**src/rtl/shot_clock_pkg.sv**
```systemverilog
// Shared types and constants for the shot clock: state encoding, count width
// and the default timing parameters.
package shot_clock_pkg;

  localparam int CNT_W          = 4;
  localparam int DEF_TICK_DIV   = 4;
  localparam int DEF_START_VAL  = 14;
  localparam int DEF_BUZZ_TICKS = 3;

  typedef enum logic [1:0] {
    LOAD  = 2'd0,
    COUNT = 2'd1,
    BUZZ  = 2'd2
  } state_t;

endpackage

```
**src/rtl/shot_tick_gen.sv**
```systemverilog
// Prescaler: counts 0..TICK_DIV-1 and flags the last cycle of each window as
// a tick. clr restarts the window so every state begins on a fresh boundary.
module shot_tick_gen #(
  parameter int TICK_DIV = 4
) (
  input  logic clk,
  input  logic nrst,
  input  logic clr,
  output logic tick
);

  localparam int PW = (TICK_DIV > 1) ? $clog2(TICK_DIV) : 1;
  localparam logic [PW-1:0] LAST = PW'(TICK_DIV - 1);

  logic [PW-1:0] pre_q, pre_d;

  assign tick = (pre_q == LAST);

  always_comb begin
    pre_d = pre_q + PW'(1);
    if (clr || tick) pre_d = '0;
  end

  always_ff @(posedge clk) begin
    if (!nrst) pre_q <= '0;
    else       pre_q <= pre_d;
  end

endmodule

```
**src/rtl/shot_clock.sv**
```systemverilog
// Self-running shot clock: reload, count down once per prescaled tick while
// shoot is high, sound buzz for BUZZ_TICKS ticks at zero, then repeat.
module shot_clock
  import shot_clock_pkg::*;
#(
  parameter int TICK_DIV   = DEF_TICK_DIV,
  parameter int START_VAL  = DEF_START_VAL,
  parameter int BUZZ_TICKS = DEF_BUZZ_TICKS
) (
  input  logic             clk,
  input  logic             nrst,
  output logic [CNT_W-1:0] count,
  output logic             shoot,
  output logic             buzz
);

  localparam int BW = $clog2(BUZZ_TICKS + 1);
  localparam logic [BW-1:0]    BLAST = BW'(BUZZ_TICKS - 1);
  localparam logic [CNT_W-1:0] START = CNT_W'(START_VAL);

  state_t           state_q, state_d;
  logic [CNT_W-1:0] count_q, count_d;
  logic             shoot_q, shoot_d;
  logic             buzz_q, buzz_d;
  logic [BW-1:0]    btick_q, btick_d;
  logic             tick;
  logic             clr;

  // LOAD holds the prescaler at zero; any state change restarts it
  assign clr = (state_q == LOAD) || (state_d != state_q);

  shot_tick_gen #(.TICK_DIV(TICK_DIV)) u_tick (
    .clk  (clk),
    .nrst (nrst),
    .clr  (clr),
    .tick (tick)
  );

  always_ff @(posedge clk) begin
    if (!nrst) begin
      state_q <= LOAD;
      count_q <= START;
      shoot_q <= 1'b0;
      buzz_q  <= 1'b0;
      btick_q <= '0;
    end else begin
      state_q <= state_d;
      count_q <= count_d;
      shoot_q <= shoot_d;
      buzz_q  <= buzz_d;
      btick_q <= btick_d;
    end
  end

  always_comb begin
    state_d = state_q;
    case (state_q)
      LOAD:    state_d = COUNT;
      COUNT:   if (tick && count_q == CNT_W'(1)) state_d = BUZZ;
      BUZZ:    if (tick && btick_q == BLAST) state_d = LOAD;
      default: state_d = LOAD;
    endcase
  end

  always_comb begin
    count_d = count_q;
    shoot_d = shoot_q;
    buzz_d  = buzz_q;
    btick_d = btick_q;
    case (state_q)
      LOAD: begin
        count_d = START;
        shoot_d = 1'b1;
        buzz_d  = 1'b0;
        btick_d = '0;
      end
      COUNT: begin
        // count_q is at least 1 here, so the decrement cannot wrap
        if (tick) begin
          count_d = count_q - CNT_W'(1);
          if (count_q == CNT_W'(1)) begin
            shoot_d = 1'b0;
            buzz_d  = 1'b1;
            btick_d = '0;
          end
        end
      end
      BUZZ: begin
        if (tick) begin
          if (btick_q == BLAST) begin
            count_d = START;
            shoot_d = 1'b0;
            buzz_d  = 1'b0;
            btick_d = '0;
          end else begin
            btick_d = btick_q + BW'(1);
          end
        end
      end
      default: begin
        count_d = START;
        shoot_d = 1'b0;
        buzz_d  = 1'b0;
        btick_d = '0;
      end
    endcase
  end

  assign count = count_q;
  assign shoot = shoot_q;
  assign buzz  = buzz_q;

endmodule

```
**config.mk**
```make
export PLATFORM = ihp-sg13g2
export DESIGN_NAME = shot_clock
export DESIGN_NICKNAME = d
export VERILOG_FILES = /design/src/rtl/shot_clock_pkg.sv /design/src/rtl/shot_tick_gen.sv /design/src/rtl/shot_clock.sv
export SDC_FILE = /design/constraint.sdc
export NUM_CORES = 1
export LEC_CHECK = 0
export BUFFER_PORTS_ARGS = -buffer_cell sg13g2_buf_1
export CORE_AREA = 24 24 87 90
export CTS_CLUSTER_DIAMETER = 120
export DETAILED_ROUTE_END_ITERATION = 12
export DIE_AREA = 0 0 111 114
export GPL_ROUTABILITY_DRIVEN = 0
export SYNTH_ARGS = -nofsm -noshare
export SYNTH_HDL_FRONTEND = slang
export SYNTH_SLANG_ARGS = --single-unit
export TNS_END_PERCENT = 1
```
**constraint.sdc**
```tcl
create_clock -name clk -period 1.2 [get_ports clk]
set_input_delay 0.24 -clock clk [delete_from_list [all_inputs] [get_ports clk]]
set_output_delay 0.24 -clock clk [all_outputs]
set_load 0.02 [all_outputs]
```
**ihp-sg13g2_excerpts/config.mk**
```make
# Some lines of ihp-sg13g2/config.mk
# The design's config.mk overrides what is set with ?=.
export DONT_USE_CELLS += \
sg13g2_lgcp_1 \
sg13g2_sighold \
sg13g2_slgcp_1 \
sg13g2_dfrbp_2
export MIN_ROUTING_LAYER    ?= Metal2
export MAX_ROUTING_LAYER    ?= Metal5
```
**ihp-sg13g2_excerpts/tech.lef**
```lef
# Some lines of ihp-sg13g2/lef/sg13g2_tech.lef
LAYER Metal1
  TYPE ROUTING ;
  DIRECTION HORIZONTAL ;
  PITCH 0.42 ;
  WIDTH 0.16 ;
END Metal1
LAYER Metal2
  TYPE ROUTING ;
  DIRECTION VERTICAL ;
  PITCH 0.48 ;
  WIDTH 0.20 ;
END Metal2
LAYER Metal3
  TYPE ROUTING ;
  DIRECTION HORIZONTAL ;
  PITCH 0.42 ;
  WIDTH 0.20 ;
END Metal3
LAYER Metal4
  TYPE ROUTING ;
  DIRECTION VERTICAL ;
  PITCH 0.48 ;
  WIDTH 0.20 ;
END Metal4
LAYER Metal5
  TYPE ROUTING ;
  DIRECTION HORIZONTAL ;
  PITCH 0.42 ;
  WIDTH 0.20 ;
END Metal5
# Some lines of ihp-sg13g2/lef/sg13g2_stdcell.lef
SITE CoreSite
  CLASS CORE ;
  SIZE 0.48 BY 3.78 ;
END CoreSite
```
**ihp-sg13g2_excerpts/setRC.tcl**
```tcl
# Some lines of ihp-sg13g2/setRC.tcl
# kohm/um and pF/um, for estimates until the routed wires are extracted.
set_layer_rc -layer Metal2 -resistance 2.53519E-03 -capacitance 1.69121E-04
set_layer_rc -layer Metal3 -resistance 1.54329E-03 -capacitance 1.82832E-04
set_layer_rc -layer Metal4 -resistance 6.31424E-04 -capacitance 1.66454E-04
set_layer_rc -layer Metal5 -resistance 6.84051E-04 -capacitance 8.57431E-05
set_wire_rc -signal -resistance 2.07259E-03 -capacitance 1.73072E-04
set_wire_rc -clock -resistance 2.48603E-03 -capacitance 1.44812E-04
```
**ihp-sg13g2_excerpts/cells.lib**
```liberty
/* An excerpt, not the whole library; the values are those that the flow read. It holds, for a
   selection of cell families, the type with the most instances after synthesis of run 1. Some cells
   of the worst setup path after synthesis of run 1 are included. Some of that path's arcs have
   their delay table, with only the index points near the path's slews and loads. Of an arc's
   conditions, only those that set its delay on the path are kept. The other tables are samples, cut
   to their first index points. Everything else is left out. */
/* ihp-sg13g2/lib/sg13g2_stdcell_typ_1p20V_25C.lib */
library (sg13g2_stdcell_typ_1p20V_25C) {
  delay_model : table_lookup;
  capacitive_load_unit (1,pf);
  leakage_power_unit : "1pW";
  time_unit : "1ns";
  voltage_unit : "1V";
  input_threshold_pct_fall : 50;
  input_threshold_pct_rise : 50;
  nom_temperature : 25;
  nom_voltage : 1.2;
  output_threshold_pct_fall : 50;
  output_threshold_pct_rise : 50;
  slew_lower_threshold_pct_fall : 20;
  slew_lower_threshold_pct_rise : 20;
  slew_upper_threshold_pct_fall : 80;
  slew_upper_threshold_pct_rise : 80;
  operating_conditions (sg13g2_stdcell_typ_1p20V_25C) {
    process : 1;
    temperature : 25;
    voltage : 1.2;
  }
  power_lut_template (POWER_7x7ds1) {
    variable_1 : input_transition_time;
    variable_2 : total_output_net_capacitance;
  }
  lu_table_template (TIMING_DELAY_7x7ds1) {
    variable_1 : input_net_transition;
    variable_2 : total_output_net_capacitance;
  }
  power_lut_template (passive_POWER_7x1ds1) {
    variable_1 : input_transition_time;
  }
  cell (sg13g2_a21oi_1) {
    area : 9.072;
    cell_leakage_power : 114.477;
    pin (Y) {
      direction : "output";
      function : "!((A1*A2)+B1)";
      timing () {
        related_pin : "A2";
        timing_sense : negative_unate;
        timing_type : combinational;
        cell_rise (TIMING_DELAY_7x7ds1) {
          index_1 ("0.0966, 0.174, 0.3294");
          index_2 ("0.001, 0.0234");
          values ( \
            "0.0831245, 0.219637", \
            "0.100136, 0.247476", \
            "0.12236, 0.296557" \
          );
        }
      }
      internal_power () {
        related_pin : "B1";
        rise_power (POWER_7x7ds1) {
          index_1 ("0.0186, 0.0966");
          index_2 ("0.001, 0.0234, 0.039");
          values ( \
            "0.00220478, 0.00264468, 0.0026041", \
            "0.00214634, 0.00240001, 0.00244723" \
          );
        }
      }
    }
    pin (A1) {
      direction : "input";
      capacitance : 0.00301392;
    }
    pin (A2) {
      direction : "input";
      capacitance : 0.00304949;
    }
    pin (B1) {
      direction : "input";
      capacitance : 0.00287829;
    }
  }
  cell (sg13g2_dfrbpq_1) {
    area : 48.9888;
    cell_leakage_power : 510.516;
    pin (Q) {
      direction : "output";
      function : "IQ";
      timing () {
        related_pin : "CLK";
        timing_sense : non_unate;
        timing_type : rising_edge;
        cell_rise (TIMING_DELAY_7x7ds1) {
          index_1 ("0.0186, 0.0966");
          index_2 ("0.0234, 0.039, 0.0648");
          values ( \
            "0.221556, 0.264872, 0.336742", \
            "0.259702, 0.303134, 0.374646" \
          );
        }
      }
    }
    pin (CLK) {
      direction : "input";
      capacitance : 0.00276968;
      internal_power () {
        rise_power (passive_POWER_7x1ds1) {
          index_1 ("0.0186, 0.0966");
          values ( \
            "0.0110468, 0.0106605" \
          );
        }
      }
    }
    pin (D) {
      direction : "input";
      capacitance : 0.00141962;
    }
    pin (RESET_B) {
      direction : "input";
      capacitance : 0.00508666;
    }
    ff (IQ,IQN) {
      clear : "RESET_B'";
      clocked_on : "CLK";
      next_state : "D";
    }
  }
  cell (sg13g2_nand2_1) {
    area : 7.2576;
    cell_leakage_power : 81.2456;
    pin (Y) {
      direction : "output";
      function : "!(A*B)";
    }
    pin (A) {
      direction : "input";
      capacitance : 0.00288593;
    }
    pin (B) {
      direction : "input";
      capacitance : 0.00297812;
    }
  }
  cell (sg13g2_nand3b_1) {
    area : 12.7008;
    pin (Y) {
      direction : "output";
      function : "!(!A_N*B*C)";
      timing () {
        related_pin : "C";
        timing_sense : negative_unate;
        timing_type : combinational;
        cell_fall (TIMING_DELAY_7x7ds1) {
          index_1 ("0.0966, 0.174");
          index_2 ("0.001, 0.0234, 0.039");
          values ( \
            "0.0852217, 0.226951, 0.320666", \
            "0.10193, 0.253028, 0.347963" \
          );
        }
      }
    }
    pin (A_N) {
      direction : "input";
      capacitance : 0.00222256;
    }
    pin (B) {
      direction : "input";
      capacitance : 0.00297309;
    }
    pin (C) {
      direction : "input";
      capacitance : 0.00298984;
    }
  }
  cell (sg13g2_nor2b_2) {
    area : 12.7008;
    pin (Y) {
      direction : "output";
      function : "!(A+!B_N)";
      timing () {
        related_pin : "B_N";
        timing_sense : positive_unate;
        timing_type : combinational;
        cell_rise (TIMING_DELAY_7x7ds1) {
          index_1 ("0.0186, 0.0966, 0.174");
          index_2 ("0.001, 0.0468, 0.078");
          values ( \
            "0.0785573, 0.213982, 0.30378", \
            "0.116584, 0.252127, 0.34221", \
            "0.14183, 0.278166, 0.368214" \
          );
        }
      }
    }
    pin (A) {
      direction : "input";
      capacitance : 0.00567165;
    }
    pin (B_N) {
      direction : "input";
      capacitance : 0.00268047;
    }
  }
  cell (sg13g2_o21ai_1) {
    area : 9.072;
    cell_leakage_power : 126.64;
    pin (Y) {
      direction : "output";
      function : "!((A1+A2)*B1)";
      timing () {
        related_pin : "B1";
        timing_sense : negative_unate;
        timing_type : combinational;
        when : "(!A1 * A2)";
        cell_fall (TIMING_DELAY_7x7ds1) {
          index_1 ("0.0186, 0.0966");
          index_2 ("0.001, 0.0234, 0.039");
          values ( \
            "0.0305325, 0.125421, 0.189685", \
            "0.0513187, 0.164905, 0.230136" \
          );
        }
      }
    }
    pin (A1) {
      direction : "input";
      capacitance : 0.00337155;
    }
    pin (A2) {
      direction : "input";
      capacitance : 0.0033406;
    }
    pin (B1) {
      direction : "input";
      capacitance : 0.00320963;
    }
  }
}
```
---- Use of the excerpt's cells after synthesis of run 1 ----
instances and area
  cell type         count  total area (um^2)
  dfrbpq_1          12     587.9
  a21oi_1           11     99.8
  nand2_1           8      58.1
  o21ai_1           6      54.4
  nand3b_1          2      25.4
  nor2b_2           1      12.7
  other types (17)  33     328.4
  total             73     1,166.6

---- Cell delays on the worst setup path before layout of run 1 ----
Ideal clock, no wire load.
launch
  path kind ............................... flip-flop to flip-flop
  launch clock arrival .................... 0.0000 ns
arcs
  cell type  timing arc  edge in and out  input slew (ns)  load (pF)  arc delay (ns)  arrival at the output (ns)
  dfrbpq_1   CLK to Q    rise to rise     0.0000           0.0260     0.2195          0.2195
  nor2b_2    B_N to Y    rise to rise     0.1133           0.0190     0.1755          0.3950
  nand3b_1   C to Y      rise to fall     0.1039           0.0114     0.1533          0.5483
  a21oi_1    A2 to Y     fall to rise     0.1234           0.0033     0.1034          0.6518
  o21ai_1    B1 to Y     rise to fall     0.0640           0.0014     0.0446          0.6964
at the end point
  arrival time ............................ 0.6964 ns
  data required time ...................... 1.0736 ns
  path slack .............................. 0.3772 ns

==> results of run 1 <==
through the flow:
step / setup slack (ps) / hold slack (ps)
CTS: 243.5 / 258.0
global route: 150.2 / 272.0
finish: 246.7 / 260.9
global placement: 282.8 / 276.8
floorplan: 377.2 / 264.0
detailed placement: 265.3 / 282.5
where the power goes:
group / switching, mW / internal, mW
sequential: 0.00513 / 0.528
combinational: 0.0189 / 0.0100
clock: 0.0833 / 0.0502
sequential cells by signal, summed over array words and instances, names as in the netlist:
| name | cells |
|---|---|
| state_q | 2 |
| buzz | 1 |
| btick_q | 2 |
| shoot | 1 |
| u_tick.pre_q | 2 |
| count | 4 |
kinds of logic after synthesis:
group,share of synthesized area
other cells,0.006221
buf+inv,0.02955
simple gates,0.2939
compound gates,0.1415
xor+xnor,0.02488
flops,0.5039
layout make-up:
cell class / instances / area, sq um
inverter: 2 / 10.89
clock buffer: 3 / 27.22
tie: 12 / 87.09
fill: 258 / 2502
timing repair buffer: 7 / 50.80
multi-input combinational: 57 / 537.1
sequential: 12 / 587.9
layout by cell type (no fill, tap or decap):
master    instances
a21oi_1          11
buf_1             7
inv_1             2
nand4_1           2
nand3b_1          2
a22oi_1           1
or2_1             1
or4_1             1
nor2b_1           3
o21ai_1           6
nor2_1            6
xor2_1            1
nor3_1            1
and2_1            1
buf_2             3
dfrbpq_1         12
nand2b_1          6
tiehi            12
and4_1            1
nor3_2            1
nor2b_2           1
nand2_1           8
nand3_1           3
xnor2_1           1
final timing paths:
path	depth (start not counted)	slack, ps	end
worst max-delay path	4	250	shoot
worst min-delay path	2	260	count[3]
worst max register to register	4	250	shoot
worst min register to register	1	300	u_tick.pre_q[0]
routing by layer:
metal   up-vias  global-route usage
Metal1      290                   -
Metal4        0                   0
Metal2      228             0.06016
Metal3       15             0.03353
Metal5        -                   0
critical path: stages (launching register included):
cell	delay, ps
dfrbpq_1	230
and2_1	190
nand4_1	250
nand3b_1	100
a21oi_1	70
==> results.sh, run 1 <==
export IMPL_cts_repair_resized=0
export IMPL_yosysUniqueCellTypes=23
export IMPL_synthFlopType="dfrbpq_1"
export IMPL_yosysMostFrequentCell="dfrbpq_1"
export IMPL_ys_seq_area_frac=0.5039
export IMPL_totalPowerFinal_uw=695.5
export IMPL_synth_top_cell_area_share=0.5039
export IMPL_relSlewSlack=0.9115
export IMPL_grt_usage=0.02251
export IMPL_avgViaCountPerCell=5.731
export IMPL_cts_setup_buffers=0
export IMPL_status="finished, final reports clean"
export IMPL_synth_top_area_cell="dfrbpq_1"
export IMPL_num_rows=16
export IMPL_synth_seq_cells=12
export IMPL_drt_iter0_drc=48
export IMPL_cp_max_fo=8
export IMPL_utilization=0.3421
export IMPL_tightestPinTransition_ps=221.9
export IMPL_finalHoldViolCount=0
export IMPL_setup_viol=0
export IMPL_finalNetCount=97
export IMPL_clkSlewWorstSetupHoldPaths_ps=70
export IMPL_route_metal3_wl_microns=788
export IMPL_dpl_hpwl_mm=1.441
export IMPL_grt_remaining_overflow=0
export IMPL_io_buffers=7
export IMPL_maxSlewViolCount=0
export IMPL_yosysWarnings=1
export IMPL_cp_start_kind="flip-flop"
export IMPL_synth_cells=73
export IMPL_stdcell_count=93
export IMPL_cts_buffers=3
export IMPL_final_setup_tns_ps=0
export IMPL_dpl_cell_area_sq_mm=0.001274
export IMPL_grt_pass1_vias=541
export IMPL_io_pin_count=8
export IMPL_wl_per_cell_microns=19.58
export IMPL_wl_mm=1.821
export IMPL_synthesis_area_sq_mm=0.001167
export IMPL_startpoint="u_tick.pre_q[0]"
export IMPL_cts_tree="built"
export IMPL_grt_max_degree=9
export IMPL_hold_class="primary input to flip-flop"
export IMPL_rsz0062_at_grt="false"
export IMPL_placedCellCount=90
export IMPL_crit_type="flip-flop to flip-flop"
export IMPL_area_delta_synth_final_pct=11.51
export IMPL_metal4_length_microns=89
export IMPL_taps=0
export IMPL_fin_area_sq_mm=0.001301
export IMPL_finClkSkew_ps=0.7137
export IMPL_powerDensity_mw_per_mm2=534.7
export IMPL_ant_nets=0
export IMPL_htreeDepth=1
export IMPL_metal2_length_microns=944
export IMPL_cp_required_ps=1250
export IMPL_die_x_microns=111
export IMPL_arrival_ps=1010
export IMPL_clk_path_buf_depth=2
export IMPL_fin_crit_sh=0.7944
export IMPL_die_area_sq_mm=0.01265
export IMPL_avgSynthCellArea_sq_um=15.98
export IMPL_finalCriticalPeriod_ps=953.3
export IMPL_crit_path_end_kind="flip-flop"
export IMPL_diodes=0
export IMPL_leakagePower_nw=157.7
export IMPL_insertion_delay_ps=170
export IMPL_grt_pass1_wl_mm=3.081
export IMPL_layout_drive_gt1_share=0.05376
export IMPL_hold_buffers=0
export IMPL_fmax_ghz=1.049
export IMPL_timing_max_cap_violations=0
export IMPL_antenna_found_initial=0
export IMPL_ys_top_cells_by_count="dfrbpq_1, a21oi_1, nand2_1"
export IMPL_synth_area_top_cells="dfrbpq_1, a21oi_1, nand2_1"
export IMPL_cts_root_buf="buf_2"
export IMPL_drc=0
export IMPL_die_y_microns=114
export IMPL_hp_start="nrst"
export IMPL_r2r_start="u_tick.pre_q[0]"
export IMPL_dr_total_vias=533
export IMPL_highest_layer="Metal4"
export IMPL_ir_worst_vdd_mv=1.652
export IMPL_fanout_violations=0
export IMPL_drt_pass1_iterations=4
export IMPL_cts_sinks=12
export IMPL_initial_utilization=0.3068
export IMPL_core_sq_mm=0.003803
(Power assumes the default switching activity.)
==> run 2, diff against run 1 <==
==> constraint.sdc (replaced) <==
create_clock -name clk -period 0.9 [get_ports clk]
set_input_delay 0.18 -clock clk [delete_from_list [all_inputs] [get_ports clk]]
set_output_delay 0.18 -clock clk [all_outputs]
set_load 0.02 [all_outputs]
==> results.sh, run 2 (synthesis results as in run 1) <==
export IMPL_status="finished, final reports clean"
export IMPL_die_y_microns=114
export IMPL_wl_per_cell_microns=18.72
export IMPL_cts_tree="built"
export IMPL_dpl_hpwl_mm=1.388
export IMPL_htreeDepth=1
export IMPL_placedCellCount=93
export IMPL_drt_iter0_drc=50
export IMPL_hold_depth=2
export IMPL_whs_ps=208.8
export IMPL_finClkSkew_ps=8.935
export IMPL_grt_usage=0.02128
export IMPL_cp_start_kind="flip-flop"
export IMPL_grt_max_degree=9
export IMPL_crit_path_end_kind="flip-flop"
export IMPL_initial_utilization=0.3068
export IMPL_cp_required_ps=950
export IMPL_seqPwrFrac=0.769
export IMPL_clk_path_buf_depth=2
export IMPL_antenna_found_initial=0
export IMPL_io_buffers=7
export IMPL_path_buf_inv=1
export IMPL_worstRegToRegCells=5
export IMPL_maxSlewViolCount=0
export IMPL_clkSlewWorstSetupHoldPaths_ps=70
export IMPL_finalCriticalPeriod_ps=852.4
export IMPL_arrival_ps=900
export IMPL_cts_root_buf="buf_2"
export IMPL_rsz0062_at_grt="true"
export IMPL_drc=0
export IMPL_grt_remaining_overflow=0
export IMPL_cts_buffers=3
export IMPL_drt_pass1_iterations=3
export IMPL_hold_class="primary input to flip-flop"
export IMPL_max_stage_delay_ps=230
export IMPL_cts_sinks=12
export IMPL_leakagePower_nw=155.1
export IMPL_die_area_sq_mm=0.01265
export IMPL_core_sq_mm=0.003803
export IMPL_switching_share=0.1497
export IMPL_num_rows=16
export IMPL_comb_power_share=0.044
export IMPL_totalPowerFinal_uw=928.7
export IMPL_crit_family="simple AND/OR/NAND/NOR gates"
export IMPL_utilization=0.3540
export IMPL_tightestPinTransition_ps=175.9
export IMPL_dr_total_vias=531
export IMPL_ant_nets=0
export IMPL_slowest_stage="dfrbpq_2"
export IMPL_io_pin_count=8
export IMPL_finalNetCount=101
export IMPL_cp_depth=5
export IMPL_powerDensity_mw_per_mm2=689.8
export IMPL_finalHoldViolCount=0
export IMPL_layout_drive_gt1_share=0.1340
export IMPL_grt_pass1_vias=524
export IMPL_setup_viol=0
export IMPL_fin_crit_sh=0.9471
export IMPL_ir_worst_vdd_mv=3.466
export IMPL_avgViaCountPerCell=5.474
export IMPL_stdcell_count=97
export IMPL_die_x_microns=111
export IMPL_largest_register_ff_count=4
export IMPL_wl_mm=1.816
export IMPL_layout_common_cells="tiehi, a21oi_1, buf_1"
export IMPL_insertion_delay_ps=170
export IMPL_hold_buffers=0
export IMPL_cp_max_fo=7
export IMPL_crit_type="flip-flop to flip-flop"
export IMPL_p_int_uw=789.5
export IMPL_relSlewSlack=0.9298
export IMPL_clkPwrFrac=0.186
export IMPL_fmax_ghz=1.173
export IMPL_area_delta_synth_final_pct=15.40
export IMPL_path_cells="buf_1, nor2b_2, nand3b_1, nor3_2, o21ai_1"
export IMPL_grt_pass1_wl_mm=2.923
export IMPL_diodes=0
export IMPL_timing_max_cap_violations=0
export IMPL_final_common_cell="tiehi"
export IMPL_p_sw_uw=139.1
export IMPL_taps=0
export IMPL_fanout_violations=0
==> run 2: cell types whose count changed in the layout (fill, tap and decap cells not counted), sizes merged <==
cell | before | now
buf | 10 | 14
==> run 2: area by class of cell <==
type	instances	area [sq um]
fillers	259	2457
inverters	2	10.89
tie cells	12	87.09
multi-input cells	57	542.5
repair buffers	11	83.46
flip-flops and latches	12	595.1
clock buffers	3	27.22
==> run 2: timing repair <==
item | in CTS | in global routing
endpoints found under the setup margin | 1 | 9
setup buffers | 0 | 1
cloned | 0 | 0
gates resized for setup | 1 | 7
pin swaps | 0 | 10
==> run 2: metal layers <==
metal,global-route usage,vias to the layer above,share of wire,routed length (microns)
Metal3,0.03723,4,0.44,800
Metal1,-,299,-,-
Metal5,0,-,0,0
Metal4,0,0,0.0061,11
Metal2,0.04936,228,0.55,1003
==> run 2: power groups by stage <==
stage               registers [mW]  clock network, mW  logic, mW
floorplan                    0.725                  0     0.0272
global placement             0.724                  0     0.0388
detailed placement           0.725                  0     0.0387
CTS                          0.712              0.184     0.0388
global route                 0.713              0.205     0.0474
finish                       0.714              0.173     0.0412
==> run 2: final timing paths <==
path	start	slack, ps	end
worst min-delay path	nrst	210	count[3]
worst max-delay path	state_q[1]	50	count[3]
worst min register to register	u_tick.pre_q[0]	290	u_tick.pre_q[0]
worst max register to register	state_q[1]	50	count[3]
==> run 2: per-stage QoR <==
stage,instance area [sq um],setup WS (ps),setup TNS (ps)
floorplan,1246,77.22,0
global placement,1295,23.98,0
detailed placement,1295,24.03,0
CTS,1325,16.28,0
global route,1346,-20.17,-53.82
finish,1346,47.59,0
==> run 3, diff against run 2 <==
--- a/config.mk
+++ b/config.mk
@@ -5,6 +5,7 @@
 export SDC_FILE = /design/constraint.sdc
 export NUM_CORES = 1
 export LEC_CHECK = 0
+export ABC_AREA = 1
 export BUFFER_PORTS_ARGS = -buffer_cell sg13g2_buf_1
 export CORE_AREA = 24 24 87 90
 export CTS_CLUSTER_DIAMETER = 120
==> results.sh, run 3 <==
export IMPL_grt_pass1_wl_mm=3.024
export IMPL_r2r_start="btick_q[0]"
export IMPL_hold_class="primary input to flip-flop"
export IMPL_layout_common_cells="buf_1, nand2_1, tiehi"
export IMPL_drt_pass1_iterations=4
export IMPL_finalNetCount=111
export IMPL_yosysWarnings=1
export IMPL_crit_path_end_kind="flip-flop"
export IMPL_p_sw_uw=161.2
export IMPL_hp_start="nrst"
export IMPL_powerDensity_mw_per_mm2=698.8
export IMPL_ir_worst_vdd_mv=6.029
export IMPL_finClkSkew_ps=5.917
export IMPL_synthFlopType="dfrbpq_1"
export IMPL_setup_viol=0
export IMPL_metal4_length_microns=44
export IMPL_grt_usage=0.02219
export IMPL_leakagePower_nw=152.5
export IMPL_synth_top_area_cell="dfrbpq_1"
export IMPL_seqPwrFrac=0.747
export IMPL_rsz0062_at_grt="true"
export IMPL_io_pin_count=8
export IMPL_finalHoldViolCount=0
export IMPL_wl_mm=1.940
export IMPL_initial_utilization=0.2915
export IMPL_drc=0
export IMPL_hold_buffers=0
export IMPL_worstHoldEndpoint="shoot"
export IMPL_status="finished, final reports clean"
export IMPL_cp_start_kind="flip-flop"
export IMPL_synth_cells=77
export IMPL_synth_seq_cells=12
export IMPL_cts_root_buf="buf_2"
export IMPL_die_x_microns=111
export IMPL_final_common_cell="buf_1"
export IMPL_layout_drive_gt1_share=0.2523
export IMPL_fill_cells=267
export IMPL_maxSlewViolCount=0
export IMPL_cts_tree="built"
export IMPL_largest_register_ff_count=4
export IMPL_avgSynthCellArea_sq_um=14.40
export IMPL_insertion_delay_ps=170
export IMPL_crit_type="flip-flop to flip-flop"
export IMPL_route_metal3_wl_microns=801
export IMPL_yosysMostFrequentCell="nand2_1"
export IMPL_timing_max_cap_violations=0
export IMPL_r2r_slack_ps=30
export IMPL_ant_nets=0
export IMPL_avgViaCountPerCell=5.159
export IMPL_grt_remaining_overflow=0
export IMPL_diodes=0
export IMPL_worstRegToRegCells=6
export IMPL_clkPwrFrac=0.181
export IMPL_cp_required_ps=950
export IMPL_hold_depth=3
export IMPL_clkSlewWorstSetupHoldPaths_ps=70
export IMPL_grt_max_degree=7
export IMPL_io_buffers=7
export IMPL_switching_share=0.1667
export IMPL_wl_per_cell_microns=18.13
export IMPL_synthesis_area_sq_mm=0.001109
export IMPL_die_y_microns=114
export IMPL_antenna_found_initial=0
export IMPL_drt_iter0_drc=35
export IMPL_die_area_sq_mm=0.01265
export IMPL_clk_path_buf_depth=2
export IMPL_yosysUniqueCellTypes=15
export IMPL_htreeDepth=1
export IMPL_core_sq_mm=0.003803
export IMPL_metal2_length_mm=1.093
export IMPL_fmax_ghz=1.149
export IMPL_taps=0
export IMPL_p_int_uw=806.0
export IMPL_tightestPinTransition_ps=178.9
export IMPL_comb_power_share=0.072
export IMPL_num_rows=16
export IMPL_dr_total_vias=552
export IMPL_fanout_violations=0
export IMPL_utilization=0.3640
export IMPL_finalCriticalPeriod_ps=870.4
export IMPL_dpl_hpwl_mm=1.439
export IMPL_cts_sinks=12
export IMPL_cp_max_fo=3
export IMPL_ys_seq_area_frac=0.5303
export IMPL_fin_crit_sh=0.9671
export IMPL_area_delta_synth_final_pct=24.88
export IMPL_synth_top_cell_area_share=0.5303
export IMPL_ys_top_cells_by_count="nand2_1, dfrbpq_1, inv_1"
export IMPL_cts_buffers=3
export IMPL_arrival_ps=920
export IMPL_synth_area_top_cells="dfrbpq_1, nand2_1, a21oi_1"
export IMPL_final_setup_tns_ps=0
export IMPL_grt_pass1_vias=515
export IMPL_r2r_end="count[3]"
export IMPL_relSlewSlack=0.9287
[run 3: changes by cell type after synthesis, moves of 2 or more]
cell	previous run	this run
nor2b_1	3	1
nand2_2	0	2
a21oi_1	11	9
nand2b_1	6	3
nor2_2	0	2
inv_1	2	10
nand2_1	8	15
nand3b_1	2	0
nor2_1	6	8
[run 3: critical path: stages (launching register included)]
cell      delay [ps]
dfrbpq_2         210
inv_2             40
nand2_2           50
o21ai_1          150
nand2_2          110
nor3_2           100
nand2b_1          80
[run 3: per-stage QoR]
| step | hold WS, ps | cell area (sq um) | instances | power (mW) | setup slack (ps) |
|---|---|---|---|---|---|
| 3_5_place_dp | 281.6 | 1261 | 98 | 0.7881 | 7.668 |
| 5_1_grt | 283.4 | 1384 | 107 | 1.009 | -34.44 |
| 2_1_floorplan | 249.0 | 1188 | 88 | 0.7730 | 77.64 |
| 3_3_place_gp | 273.0 | 1261 | 98 | 0.7876 | 20.31 |
| 4_1_cts | 255.2 | 1292 | 101 | 0.9603 | 1.080 |
| 6_report | 276.1 | 1384 | 107 | 0.9674 | 29.59 |
[run 3: layer usage]
layer / part of all wire / GRT usage
Metal3: 0.41 / 0.03467
Metal4: 0.023 / 0
Metal2: 0.56 / 0.05708
Metal5: 0 / 0
[run 3: cell type report]
cell class                      instances  area, sq um  share of cell area
Inverter                               11        70.76             0.05111
Multi-Input combinational cell         53        479.0              0.3460
Timing Repair Buffer                   16        119.8             0.08650
Sequential cell                        12        600.6              0.4338
Clock buffer                            3        27.22             0.01966
Tie cell                               12        87.09             0.06291
[run 3: how the worst max path moves through the flow]
stage               startpoint         end  slack, ps  cells past startpoint
2_1_floorplan         count[0]  btick_q[0]         80                      7
3_3_place_gp        state_q[0]    count[3]         20                      7
3_5_place_dp        state_q[0]    count[3]          8                      7
4_1_cts        u_tick.pre_q[0]       shoot          1                      8
5_1_grt             btick_q[0]    count[3]        -30                      6
6_report            btick_q[0]    count[3]         30                      6
[run 3: kinds of logic (layout without fill, tap and decap cells)]
group | Yosys count | count (layout) | share of synthesized area
flops | 12 | 12 | 0.5303
other cells | 1 | 12 | 0.006547
buf+inv | 11 | 30 | 0.05892
simple gates | 38 | 38 | 0.2815
compound gates | 15 | 15 | 0.1227
[run 3: power by group through the flow]
stage / logic (mW) / clock network (mW) / registers [mW]
after floorplan: 0.0399 / 0 / 0.733
after global placement: 0.0553 / 0 / 0.732
after detailed placement: 0.0558 / 0 / 0.732
after CTS: 0.0565 / 0.186 / 0.718
after global routing: 0.0799 / 0.208 / 0.721
final: 0.0697 / 0.175 / 0.723
[run 3: what timing repair did]
| action | CTS | global route |
|---|---|---|
| endpoints found under the setup margin | 2 | 9 |
| gates resized for setup | 1 | 18 |
| hold endpoints to repair | 0 | 0 |
| setup buffers | 0 | 6 |
| pin swaps | 0 | 6 |
